$ cat src/rtl/dct_pkg.sv
// Shared defaults for the streaming DCT butterfly front end.
package dct_pkg;

    localparam int unsigned InWDef    = 15;
    localparam int unsigned FracWDef  = 10;
    localparam int unsigned OutWDef   = 18;
    localparam int unsigned PointsDef = 8;
    localparam int unsigned LanesDef  = PointsDef / 2;

    function automatic bit points_legal(input int unsigned p);
        return (p == 4) || (p == 8) || (p == 16);
    endfunction

endpackage

$ cat src/rtl/dct_bfly_pair.sv
// One butterfly lane: sign-extend both operands, then exact sum and difference.
module dct_bfly_pair #(
    parameter int unsigned IN_W  = 15,
    parameter int unsigned OUT_W = 18
) (
    input  logic [IN_W-1:0]  a_i,
    input  logic [IN_W-1:0]  b_i,
    output logic [OUT_W-1:0] sum_o,
    output logic [OUT_W-1:0] diff_o
);

    logic [OUT_W-1:0] a_ext;
    logic [OUT_W-1:0] b_ext;

    assign a_ext  = {{(OUT_W - IN_W){a_i[IN_W-1]}}, a_i};
    assign b_ext  = {{(OUT_W - IN_W){b_i[IN_W-1]}}, b_i};
    assign sum_o  = a_ext + b_ext;
    assign diff_o = a_ext - b_ext;

endmodule

$ cat src/rtl/dct_bfly_stream.sv
// Streaming first butterfly stage: buffers one frame of samples and emits all
// sum/difference lanes in the cycle after the last sample arrives.
module dct_bfly_stream
    import dct_pkg::*;
#(
    parameter int unsigned IN_W   = InWDef,
    parameter int unsigned FRAC_W = FracWDef,
    parameter int unsigned OUT_W  = OutWDef,
    parameter int unsigned POINTS = PointsDef
) (
    input  logic                         clk,
    input  logic                         rst,
    input  logic [IN_W-1:0]              in_data,
    input  logic                         in_valid,
    output logic                         in_ready,
    input  logic                         flush,
    output logic [(POINTS/2)*OUT_W-1:0]  out_sum,
    output logic [(POINTS/2)*OUT_W-1:0]  out_diff,
    output logic                         out_valid,
    input  logic                         out_ready
);

    localparam int unsigned Lanes = POINTS / 2;
    localparam int unsigned IdxW  = $clog2(POINTS);

    if (!points_legal(POINTS) || (OUT_W < IN_W + 1) || (FRAC_W >= IN_W)) begin : g_bad_params
        $error("dct_bfly_stream: illegal parameter combination");
    end

    logic [IdxW-1:0]        idx_q, idx_d;
    logic                   out_valid_q, out_valid_d;
    logic [Lanes*OUT_W-1:0] out_sum_q, out_diff_q;
    logic [Lanes*OUT_W-1:0] sum_w, diff_w;
    // Only x_0..x_(POINTS-2) are stored; the last sample feeds lane 0 directly.
    logic [IN_W-1:0]        buf_q [POINTS-1];

    logic last, accept, complete;

    assign last     = (idx_q == IdxW'(POINTS - 1));
    assign in_ready = rst && !(last && out_valid_q && !out_ready);
    assign accept   = in_valid && in_ready && !flush;
    assign complete = accept && last;

    always_comb begin
        idx_d = idx_q;
        if (flush) begin
            idx_d = '0;
        end else if (accept) begin
            idx_d = last ? '0 : idx_q + IdxW'(1);
        end
    end

    always_comb begin
        out_valid_d = out_valid_q;
        if (complete) begin
            out_valid_d = 1'b1;
        end else if (out_valid_q && out_ready) begin
            out_valid_d = 1'b0;
        end
    end

    always_ff @(posedge clk) begin
        if (!rst) begin
            idx_q       <= '0;
            out_valid_q <= 1'b0;
            out_sum_q   <= '0;
            out_diff_q  <= '0;
            for (int unsigned i = 0; i < POINTS - 1; i++) begin
                buf_q[i] <= '0;
            end
        end else begin
            idx_q       <= idx_d;
            out_valid_q <= out_valid_d;
            if (accept && !last) begin
                buf_q[idx_q] <= in_data;
            end
            if (complete) begin
                out_sum_q  <= sum_w;
                out_diff_q <= diff_w;
            end
        end
    end

    for (genvar k = 0; k < Lanes; k++) begin : g_lane
        logic [IN_W-1:0] b;
        if (k == 0) begin : g_first
            assign b = in_data;
        end else begin : g_rest
            assign b = buf_q[POINTS-1-k];
        end
        dct_bfly_pair #(
            .IN_W  (IN_W),
            .OUT_W (OUT_W)
        ) u_pair (
            .a_i    (buf_q[k]),
            .b_i    (b),
            .sum_o  (sum_w[k*OUT_W +: OUT_W]),
            .diff_o (diff_w[k*OUT_W +: OUT_W])
        );
    end

    assign out_sum   = out_sum_q;
    assign out_diff  = out_diff_q;
    assign out_valid = out_valid_q;

endmodule

$ cat config.mk
export PLATFORM = asap7
export DESIGN_NAME = dct_bfly_stream
export DESIGN_NICKNAME = d
export VERILOG_FILES = /design/src/rtl/dct_pkg.sv /design/src/rtl/dct_bfly_pair.sv /design/src/rtl/dct_bfly_stream.sv
export SDC_FILE = /design/constraint.sdc
export NUM_CORES = 1
export LEC_CHECK = 0
export BUFFER_PORTS_ARGS = -buffer_cell BUFx2_ASAP7_75t_R
export CAP_MARGIN = 20
export CORE_MARGIN = 1
export CORE_UTILIZATION = 60
export CORNER = TC
export CTS_CLUSTER_DIAMETER = 15
export DETAILED_ROUTE_END_ITERATION = 16
export HOLD_SLACK_MARGIN = 15.0
export MAX_ROUTING_LAYER = M5
export PLACE_DENSITY = 0.82
export SETUP_SLACK_MARGIN = 50.0
export SYNTH_ARGS = -nofsm -noshare
export SYNTH_HDL_FRONTEND = slang
export SYNTH_SLANG_ARGS = --single-unit
$ cat constraint.sdc
# times in ps, capacitances in fF
create_clock -name clk -period 1017 [get_ports clk]
set_clock_uncertainty 15 [all_clocks]
set_input_delay 203.4 -clock clk [delete_from_list [all_inputs] [get_ports clk]]
set_output_delay 203.4 -clock clk [all_outputs]
set_load 5 [all_outputs]
; ---- Word-level counts from Yosys, hierarchy flattened
; Memory sizes are Yosys's and may differ from the RTL's.
; Index checks and enable logic that the tools add are counted.
[totals]
word_cells = 41
mem_bits_rw = 105
inputBits = 20
mem_count = 1
output_inout_bits = 146
ff_bits = 148
[op_classes]
n_bitwise = 1
reduce_logical = 15
mux = 10
n_eq_ne = 1
add_sub_neg = 9
[mem_list]
columns = name, depth, width, read_ports, rd_clocked_by_memory_dff, wr, line
row1 = buf_q, 7, 15, 7, 0, 7, dct_bfly_stream.sv:35  ; logic [IN_W-1:0] buf_q [POINTS-1];
[ops]
columns = cell, n
row1 = adder 15 x 15 -> 16 bit, 4
row2 = subtractor 15 x 15 -> 16 bit, 4
row3 = two-way mux 15 bit, 1
row4 = OR reduction 15 bit, 1
row5 = logical AND 1 bit, 8
row6 = two-way mux 1 bit, 7
row7 = two-way mux 3 bit, 2
row8 = logical NOT 1 bit, 4
row9 = "adder 3 x 1 -> 3 bit, second input constant", 1
row10 = "equality test 3 bit, second input constant", 1
row11 = nonzero test 2 bit, 1
row12 = OR reduction 2 bit, 1
row13 = NOT 1 bit, 1

; ---- Longest topological paths before layout
; Gate-level depths: netlist of the first run.
[depth]
depth_word = 13
depth_mapped = 12
depth_no_buf = 12

; ---- By module
; From an unflattened synthesis of the first run, not the netlist that was laid out.
[unflattened]
hier_cells = 2003
area_unflattened_um2 = 237.844
[by_module_without_submodules]
columns = mod, seq_area_each_um2, cells_each, area_each_um2, n_inst
row1 = dct_bfly_stream, 73.775, 1169, 148.191, 1
row2 = dct_bfly_pair at g_lane[0].u_pair ..., 0.000, 213, 22.789, 3
row3 = dct_bfly_pair at g_lane[3].u_pair, 0.000, 195, 21.287, 1

; ---- Worst setup path before layout of the first run
; Ideal clock, no wire load.
[synth_path]
kind = in2reg
startpoint = input port in_data[0]
endpoint = register out_diff_q[14] (netlist: out_diff[14])
cell_stages = 12
setup_time_ps = 6.8
t_arrival_ps = 549.0
path_buffers = 0
path_slack_ps = 446.3
required_ps = 995.2
path_cell_list = AND2x2 > FAx1 > INVx1 > MAJx2 > MAJx2 > OA31x2 > OA211x2 > MAJx2 > MAJx2 > FAx1 > OR2x2 > OA211x2
[synth_between]
elab_chain_len = 1
[synth_rtl]
columns = element, line
row1 = from (decl), dct_bfly_stream.sv:13  ; input logic [IN_W-1:0] in_data,
row2 = subtractor 15 x 15 -> 16 bit, dct_bfly_pair.sv:18  ; assign diff_o = a_ext - b_ext;
row3 = net diff_w[14], dct_bfly_stream.sv:33  ; logic [Lanes*OUT_W-1:0] sum_w, diff_w;
row4 = to (signal assigned), dct_bfly_stream.sv:79  ; out_diff_q <= diff_w;
row5 = to (decl), dct_bfly_stream.sv:32  ; logic [Lanes*OUT_W-1:0] out_sum_q, out_diff_q;
; The timed path passes the listed nets, and every way through them passes these cells.
; A chain may end at the register's enable or synchronous reset.

; ---- Worst setup path in the final report of the first run
[layout_path]
startpoint = input port rst
endpoint = output port in_ready
[layout_between]
elab_chain_len = 1
[layout_rtl]
columns = element, line
row1 = from (decl), dct_bfly_stream.sv:12  ; input logic rst,
row2 = logical AND 1 bit, dct_bfly_stream.sv:40  ; assign in_ready = rst && !(last && out_valid_q && !out_ready);
row3 = to (decl), dct_bfly_stream.sv:15  ; output logic in_ready,
; No other way between the ends.

==> flow_metrics.tcl, run 1 <==
set metrics [dict create \
    outcome "finished clean" \
    vdd_ir_drop_max_uv 1140 \
    route.detailed.drc 0 \
    fin_setup_tns_ps 0 \
    dp_slack_ps 345 \
    m4WireLength_um 556 \
    grt_usage_pct 15.7 \
    r2r_cells 12 \
    h-tree-depth 1 \
    layout-drive-gt1-share_pct 43.6 \
    async_flop_share_pct 0 \
    finalCriticalPeriod_ps 721 \
    r2r_slack_ps 519 \
    core_um2 351 \
    root_buffer "BUFx4" \
    setup_ws_ps 296 \
    grt_pass1_vias 13800 \
    clk_latency_ps 105 \
    die_y_um 20.9 \
    portBuffers 165 \
    synth.area.top_cells "DFFHQNx1, OA211x2, XNOR2x2, AND3x1, NAND2x1" \
    grt_pass1_wl_mm 6.95 \
    timing.rr.end "out_sum[50]" \
    worstPathMaxFanout 131 \
    power.leakage_uw 0.242 \
    yosys_most_used_dff "DFFHQNx1" \
    synth_seq_cells 233 \
    final-hold-violation-count 0 \
    cts_tree "done" \
    synth_nets 1771 \
    start_util_pct 61.0 \
    setup_violations 0 \
    drt_iter0_drc 464 \
    hold_slack_ps 54.0 \
    vias 15500 \
    power.density_nw_per_um2 2490 \
    final_common_cell "INVx1" \
    clock-sinks 233 \
    synthCells 1735 \
    worstPathArrival_ps 502 \
    min_path_type "reg2reg" \
    wl_m3_mm 2.12 \
    synth_warnings 1 \
    detail-route-antenna-nets 0 \
    hpwl_mm 3.34 \
    worst_ep_required_time_ps 799 \
    pin_count 166 \
    syn2layout_area_growth_pct 6.61 \
    wirelength_mm 4.50 \
    startpoint "rst" \
    vias_per_cell 7.87 \
    cts-resized-gates 0 \
    path_cells "BUFx4 > BUFx6f > AND2x2 > BUFx2" \
    place_congestion 0.645 \
    wl_m2_mm 1.71 \
    design_area_um2 228 \
    fmax_mhz 1390 \
    path_clk_slew_ps 16 \
    die_area_um2 437 \
    cts_setup_buffers 0 \
    gr-total-overflow 0 \
    yosys.area.top_type "DFFHQNx1" \
    power_uw 568 \
    worstReg2RegStart "buf_q[5][1]" \
    start_kind "primary input" \
    placementRows 69 \
    cp.depth 4 \
    cts-hold-fix-buffers 0 \
    drv_slew 0 \
    path_class "in2out" \
    cap_violations 0 \
    cp-end-kind "output port" \
    layout.nets 1842 \
    die-width_um 20.9 \
    wl_per_cell_um 2.29 \
    placement.cell_area_um2 221 \
    maxSlewHeadroom_pct 18.9 \
    numCtsBuffers 29 \
    synth_cell_types 42 \
    ys_seq_area_share_pct 31.7 \
    cts_buffer_depth 3 \
    grt_setup_unrepaired "no" \
    slowest_stage "BUFx6f" \
    layout_common_cells "INVx1, DFFHQNx1, BUFx2" \
    synth_top_area_share_pct 31.7 \
    nFillCells 1849 \
    firstDrtPassIters 4 \
    cp_slowest_stage_delay_ps 65 \
    synth_area_um2 214 \
    crit_end "in_ready" \
    avgSynthCellArea_um2 0.123 \
    cp_top_family "buffers and inverters" \
    min_period_over_period_pct 70.9 \
    grt_max_degree 132 \
    worst_pin_slew_ps 259 \
    diodes 0 \
    path_buf_inv 3 \
]
logic make-up after synthesis:
logic type,synth area share [%]
AND/OR/NAND/NOR,20.2
AO/OA/AOI/OAI,22.0
buffers and inverters,9.73
flip-flops,31.7
XOR/XNOR,10.7
adder cells (fa/ha/maj),5.63
synthesized netlist by cell type, types with 6 or more instances:
library cell	number
FAx1	16
AO32x1	25
DFFHQNx1	233
INVx1	239
OA21x2	64
AO21x1	118
AOI211x1	11
AND3x1	122
AO22x1	16
AO221x1	7
OA211x2	139
NOR2x1	20
AND2x2	69
AND4x1	11
OR4x1	24
MAJx2	67
OAI21x1	9
OA22x2	6
XOR2x2	54
XNOR2x1	9
AOI21x1	11
XNOR2x2	79
NAND2x1	122
OR2x2	80
BUFx2	104
OR3x1	28
BUFx3	18
registers in the layout (all words and copies together) (netlist names):
register / cells
out_valid: 1
out_diff: 61
out_sum: 63
buf_q: 105
idx_q: 3
worst min-delay path by stage:
stage | slack (ps) | endpoint | start | cells past startpoint
floorplan | 49 | out_sum[65] | out_sum[65] | 2
global placement | 54 | out_diff[45] | out_diff[45] | 2
detailed placement | 54 | out_diff[45] | out_diff[45] | 2
CTS | 54 | out_diff[45] | out_diff[45] | 2
global route | 57 | out_diff[45] | out_diff[45] | 2
finish | 54 | out_diff[45] | out_diff[45] | 2
metal layers:
layer / part of all wire (%) / vias up / track usage, %
M7: 0 / - / -
M6: 0 / 0 / -
M5: 2.5 / 0 / 2.22
M4: 12 / 133 / 3.14
M3: 47 / 1044 / 24.1
M2: 38 / 8377 / 29.2
M1: - / 5933 / -
stage by stage:
stage | util (%) | instances
after floorplan | - | 1735
after global placement | 62.9 | 1913
after detailed placement | 62.9 | 1913
after CTS | 65.1 | 1967
after global routing | 65.1 | 1967
final | 65.1 | 1967
final cells by class:
class,count,area (um2),share of cell area [%]
Tap cell,138,4.02,1.76
Clock inverter,9,0.904,0.396
Timing Repair Buffer,170,12.7,5.55
Sequential cell,233,67.9,29.7
Inverter,242,10.6,4.65
Clock buffer,45,6.77,2.96
Multi-Input combinational cell,1130,125,54.9
worst reg2reg max path, delay by kind of cell (launching register included):
family	cells	stage delay, ps
AO/OA/AOI/OAI	3	100
buffers and inverters	2	46
flip-flops	1	59
adder cells (fa/ha/maj)	6	237
AND/OR/NAND/NOR	1	26
report_power, final:
part / switching, uW / total [uW] / internal (uW)
logic: 31.8 / 60.0 / 28.1
clock network: 105 / 230 / 126
registers: 3.45 / 278 / 274
total: 140 / 568 / 428
No activity file was read; power rests on OpenSTA's default activity.
==> run 2, diff against run 1 <==
--- a/config.mk
+++ b/config.mk
@@ -5,16 +5,17 @@
 export SDC_FILE = /design/constraint.sdc
 export NUM_CORES = 1
 export LEC_CHECK = 0
+export ABC_AREA = 1
 export BUFFER_PORTS_ARGS = -buffer_cell BUFx2_ASAP7_75t_R
 export CAP_MARGIN = 20
 export CORE_MARGIN = 1
-export CORE_UTILIZATION = 60
+export CORE_UTILIZATION = 55
 export CORNER = TC
 export CTS_CLUSTER_DIAMETER = 15
 export DETAILED_ROUTE_END_ITERATION = 16
 export HOLD_SLACK_MARGIN = 15.0
 export MAX_ROUTING_LAYER = M5
-export PLACE_DENSITY = 0.82
+export PLACE_DENSITY = 0.79
 export SETUP_SLACK_MARGIN = 50.0
 export SYNTH_ARGS = -nofsm -noshare
 export SYNTH_HDL_FRONTEND = slang
==> constraint.sdc (replaced) <==
# times in ps, capacitances in fF
create_clock -name clk -period 620 [get_ports clk]
set_clock_uncertainty 15 [all_clocks]
set_input_delay 124 -clock clk [delete_from_list [all_inputs] [get_ports clk]]
set_output_delay 124 -clock clk [all_outputs]
set_load 5 [all_outputs]
==> run 2 against run 1 <==
Compared with the run above: die area increased by 14%; area after synthesis increased by 5.6%; wire length increased by 7.6%; final area increased by 6.1%; critical path depth unchanged; worst setup slack got worse by 160 ps; non-clock buffer count increased by 3; combinational power increased to 2.6 times the previous value; synthesized cell count increased by 10%; flip-flop and latch count unchanged; sequential power increased by 71%; largest cell class unchanged.
==> flow_metrics.tcl, run 2 <==
set metrics [dict create \
    wl_per_cell_um 2.22 \
    yosys.area.top_type "DFFHQNx1" \
    worstPathMaxFanout 16 \
    final-hold-violation-count 0 \
    slowest_stage "DFFHQNx1" \
    grt_setup_unrepaired "no" \
    yosys-top-cells-count "INVx1, DFFHQNx1, AOI21x1, NAND2x1, NOR2x1" \
    fin_setup_tns_ps 0 \
    largest_reg_flops 105 \
    vias_per_cell 7.39 \
    internal_power_uw 723 \
    nFillCells 2217 \
    cp-end-kind "output port" \
    layout-drive-gt1-share_pct 31.0 \
    die-width_um 22.3 \
    grt_pass1_wl_mm 7.62 \
    power.density_nw_per_um2 4070 \
    portBuffers 165 \
    place_inst 2130 \
    power_frac_seq_pct 48.0 \
    wl_m3_mm 2.23 \
    final_common_cell "INVx1" \
    power.leakage_uw 0.243 \
    syn2layout_area_growth_pct 7.20 \
    min_path_type "reg2reg" \
    drv_slew 0 \
    synthCells 1910 \
    clk_latency_ps 104 \
    synth_most_common_cell "INVx1" \
    share_comb_of_total_power_pct 16.0 \
    path_buf_inv 1 \
    vias 16100 \
    route.detailed.drc 0 \
    worst_ep_required_time_ps 481 \
    core_um2 405 \
    path_class "reg2out" \
    vdd_ir_drop_max_uv 1690 \
    die_y_um 22.3 \
    synth_cell_types 36 \
    diodes 0 \
    die_area_um2 496 \
    pwr-share-clk_pct 36.0 \
    start_kind "flop" \
    cts_buffer_depth 3 \
    layout_common_cells "INVx1, DFFHQNx1, AOI21x1" \
    grt_usage_pct 15.1 \
    synth_top_area_share_pct 30.0 \
    place_congestion 0.659 \
    async_flop_share_pct 0 \
    numCtsBuffers 28 \
    avgSynthCellArea_um2 0.118 \
    grt_pass1_vias 14700 \
    regMostFlops "buf_q" \
    finalCriticalPeriod_ps 483 \
    start_util_pct 55.9 \
    worst_pin_slew_ps 214 \
    cap_violations 0 \
    hpwl_mm 3.80 \
    wirelength_mm 4.84 \
    setup_violations 0 \
    drt_iter0_drc 316 \
    grt_max_degree 97 \
    cp_top_family "simple AND/OR/NAND/NOR gates" \
    crit_top_cell "NOR2x1" \
    outcome "finished clean" \
    m4WireLength_um 525 \
    cts_tree "done" \
    swShare_pct 26.7 \
    setup_ws_ps 137 \
    min_period_over_period_pct 78.0 \
    synth_seq_cells 233 \
    gr-total-overflow 0 \
    fin_util_pct 59.9 \
    path_cells "NOR2x1 > AND3x1 > NOR2x1 > BUFx2" \
    synth_warnings 1 \
    root_buffer "BUFx4" \
    clock-sinks 233 \
    netSwitchingPower_uw 264 \
    synth_area_um2 226 \
    cp_slowest_stage_delay_ps 74 \
    wl_m2_mm 1.97 \
    yosys_most_used_dff "DFFHQNx1" \
    placementRows 74 \
    synth.area.top_cells "DFFHQNx1, AOI21x1, OA21x2, INVx1, NAND2x1" \
    synth_nets 1946 \
    dp_slack_ps 134 \
    pin_count 166 \
    cts-resized-gates 0 \
    worstPathArrival_ps 344 \
    r2r_slack_ps 180 \
    detail-route-antenna-nets 0 \
    h-tree-depth 1 \
    cts-hold-fix-buffers 0 \
    fin_cells 2177 \
    maxSlewHeadroom_pct 33.3 \
    path_clk_slew_ps 16 \
    cts_setup_buffers 0 \
    firstDrtPassIters 4 \
    ys_seq_area_share_pct 30.0 \
    fmax_mhz 2070 \
    layout.nets 2048 \
]
-- run 2: changes by cell type after synthesis, moves of 83 or more --
| cell | delta |
|---|---|
| OA211x2 | -117 |
| AND3x1 | -108 |
| OA21x2 | +83 |
| OAI21x1 | +87 |
| AOI21x1 | +179 |
| INVx1 | +85 |
| NOR2x1 | +137 |
-- run 2: path summary, 6_finish.rpt --
| check | start | end | cells after the start |
|---|---|---|---|
| setup / recovery | idx_q[0] | in_ready | 4 |
| hold / removal | out_sum[50] | out_sum[50] | 1 |
| setup reg to reg | idx_q[0] | buf_q[5][8] | 9 |
| hold reg to reg | out_sum[50] | out_sum[50] | 1 |
-- run 2: worst register-to-register path, stage delays in order, from the launching register on --
cell	delay (ps)
DFFHQNx1	74
NOR2x1	63
AND2x2	42
NOR2x2	17
BUFx6f	43
AO21x1	65
NAND2x2	48
INVx3	29
NOR2x1	15
AO21x1	18
-- run 2: area by class of cell --
type,instances,area [um2],area share [%]
inverters,329,14.5,6.00
well taps,148,4.32,1.78
clock inverters,2,0.146,0.0601
clock buffers,45,6.63,2.74
multi-input cells,1247,136,56.0
flip-flops and latches,233,67.9,28.0
repair buffers,173,13.0,5.37
-- run 2: kinds of logic after synthesis --
family	share of synthesized area, %
AOI/OAI and AO/OA	30.7
xor gates and xnor gates	8.87
adders and majority gates	2.49
buffers and inverters	9.89
DFF	30.0
and+or+nand+nor	18.0
-- run 2: power groups by stage --
stage	Sequential (uW)	Clock, uW	Combinational [uW]
finish	474	355	158
global route	473	375	165
CTS	474	358	159
detailed placement	488	0	159
global placement	488	0	158
floorplan	486	0	132
-- run 2: stage by stage --
stage	instance area (um2)	total power, uW	hold slack [ps]
floorplan	226	618	36.4
global placement	236	645	38.0
detailed placement	236	647	38.2
CTS	242	991	37.9
global route	242	1010	34.2
finish	242	987	38.1
-- run 2: metal layers --
metal  track usage, %  vias up  share of wire [%]
M7                  -        -                  0
M5               1.92        0                2.3
M4               2.87      111                 11
M3               22.1      888                 46
M2               29.6     8743                 41
M1                  -     6340                  -
M6                  -        0                  0
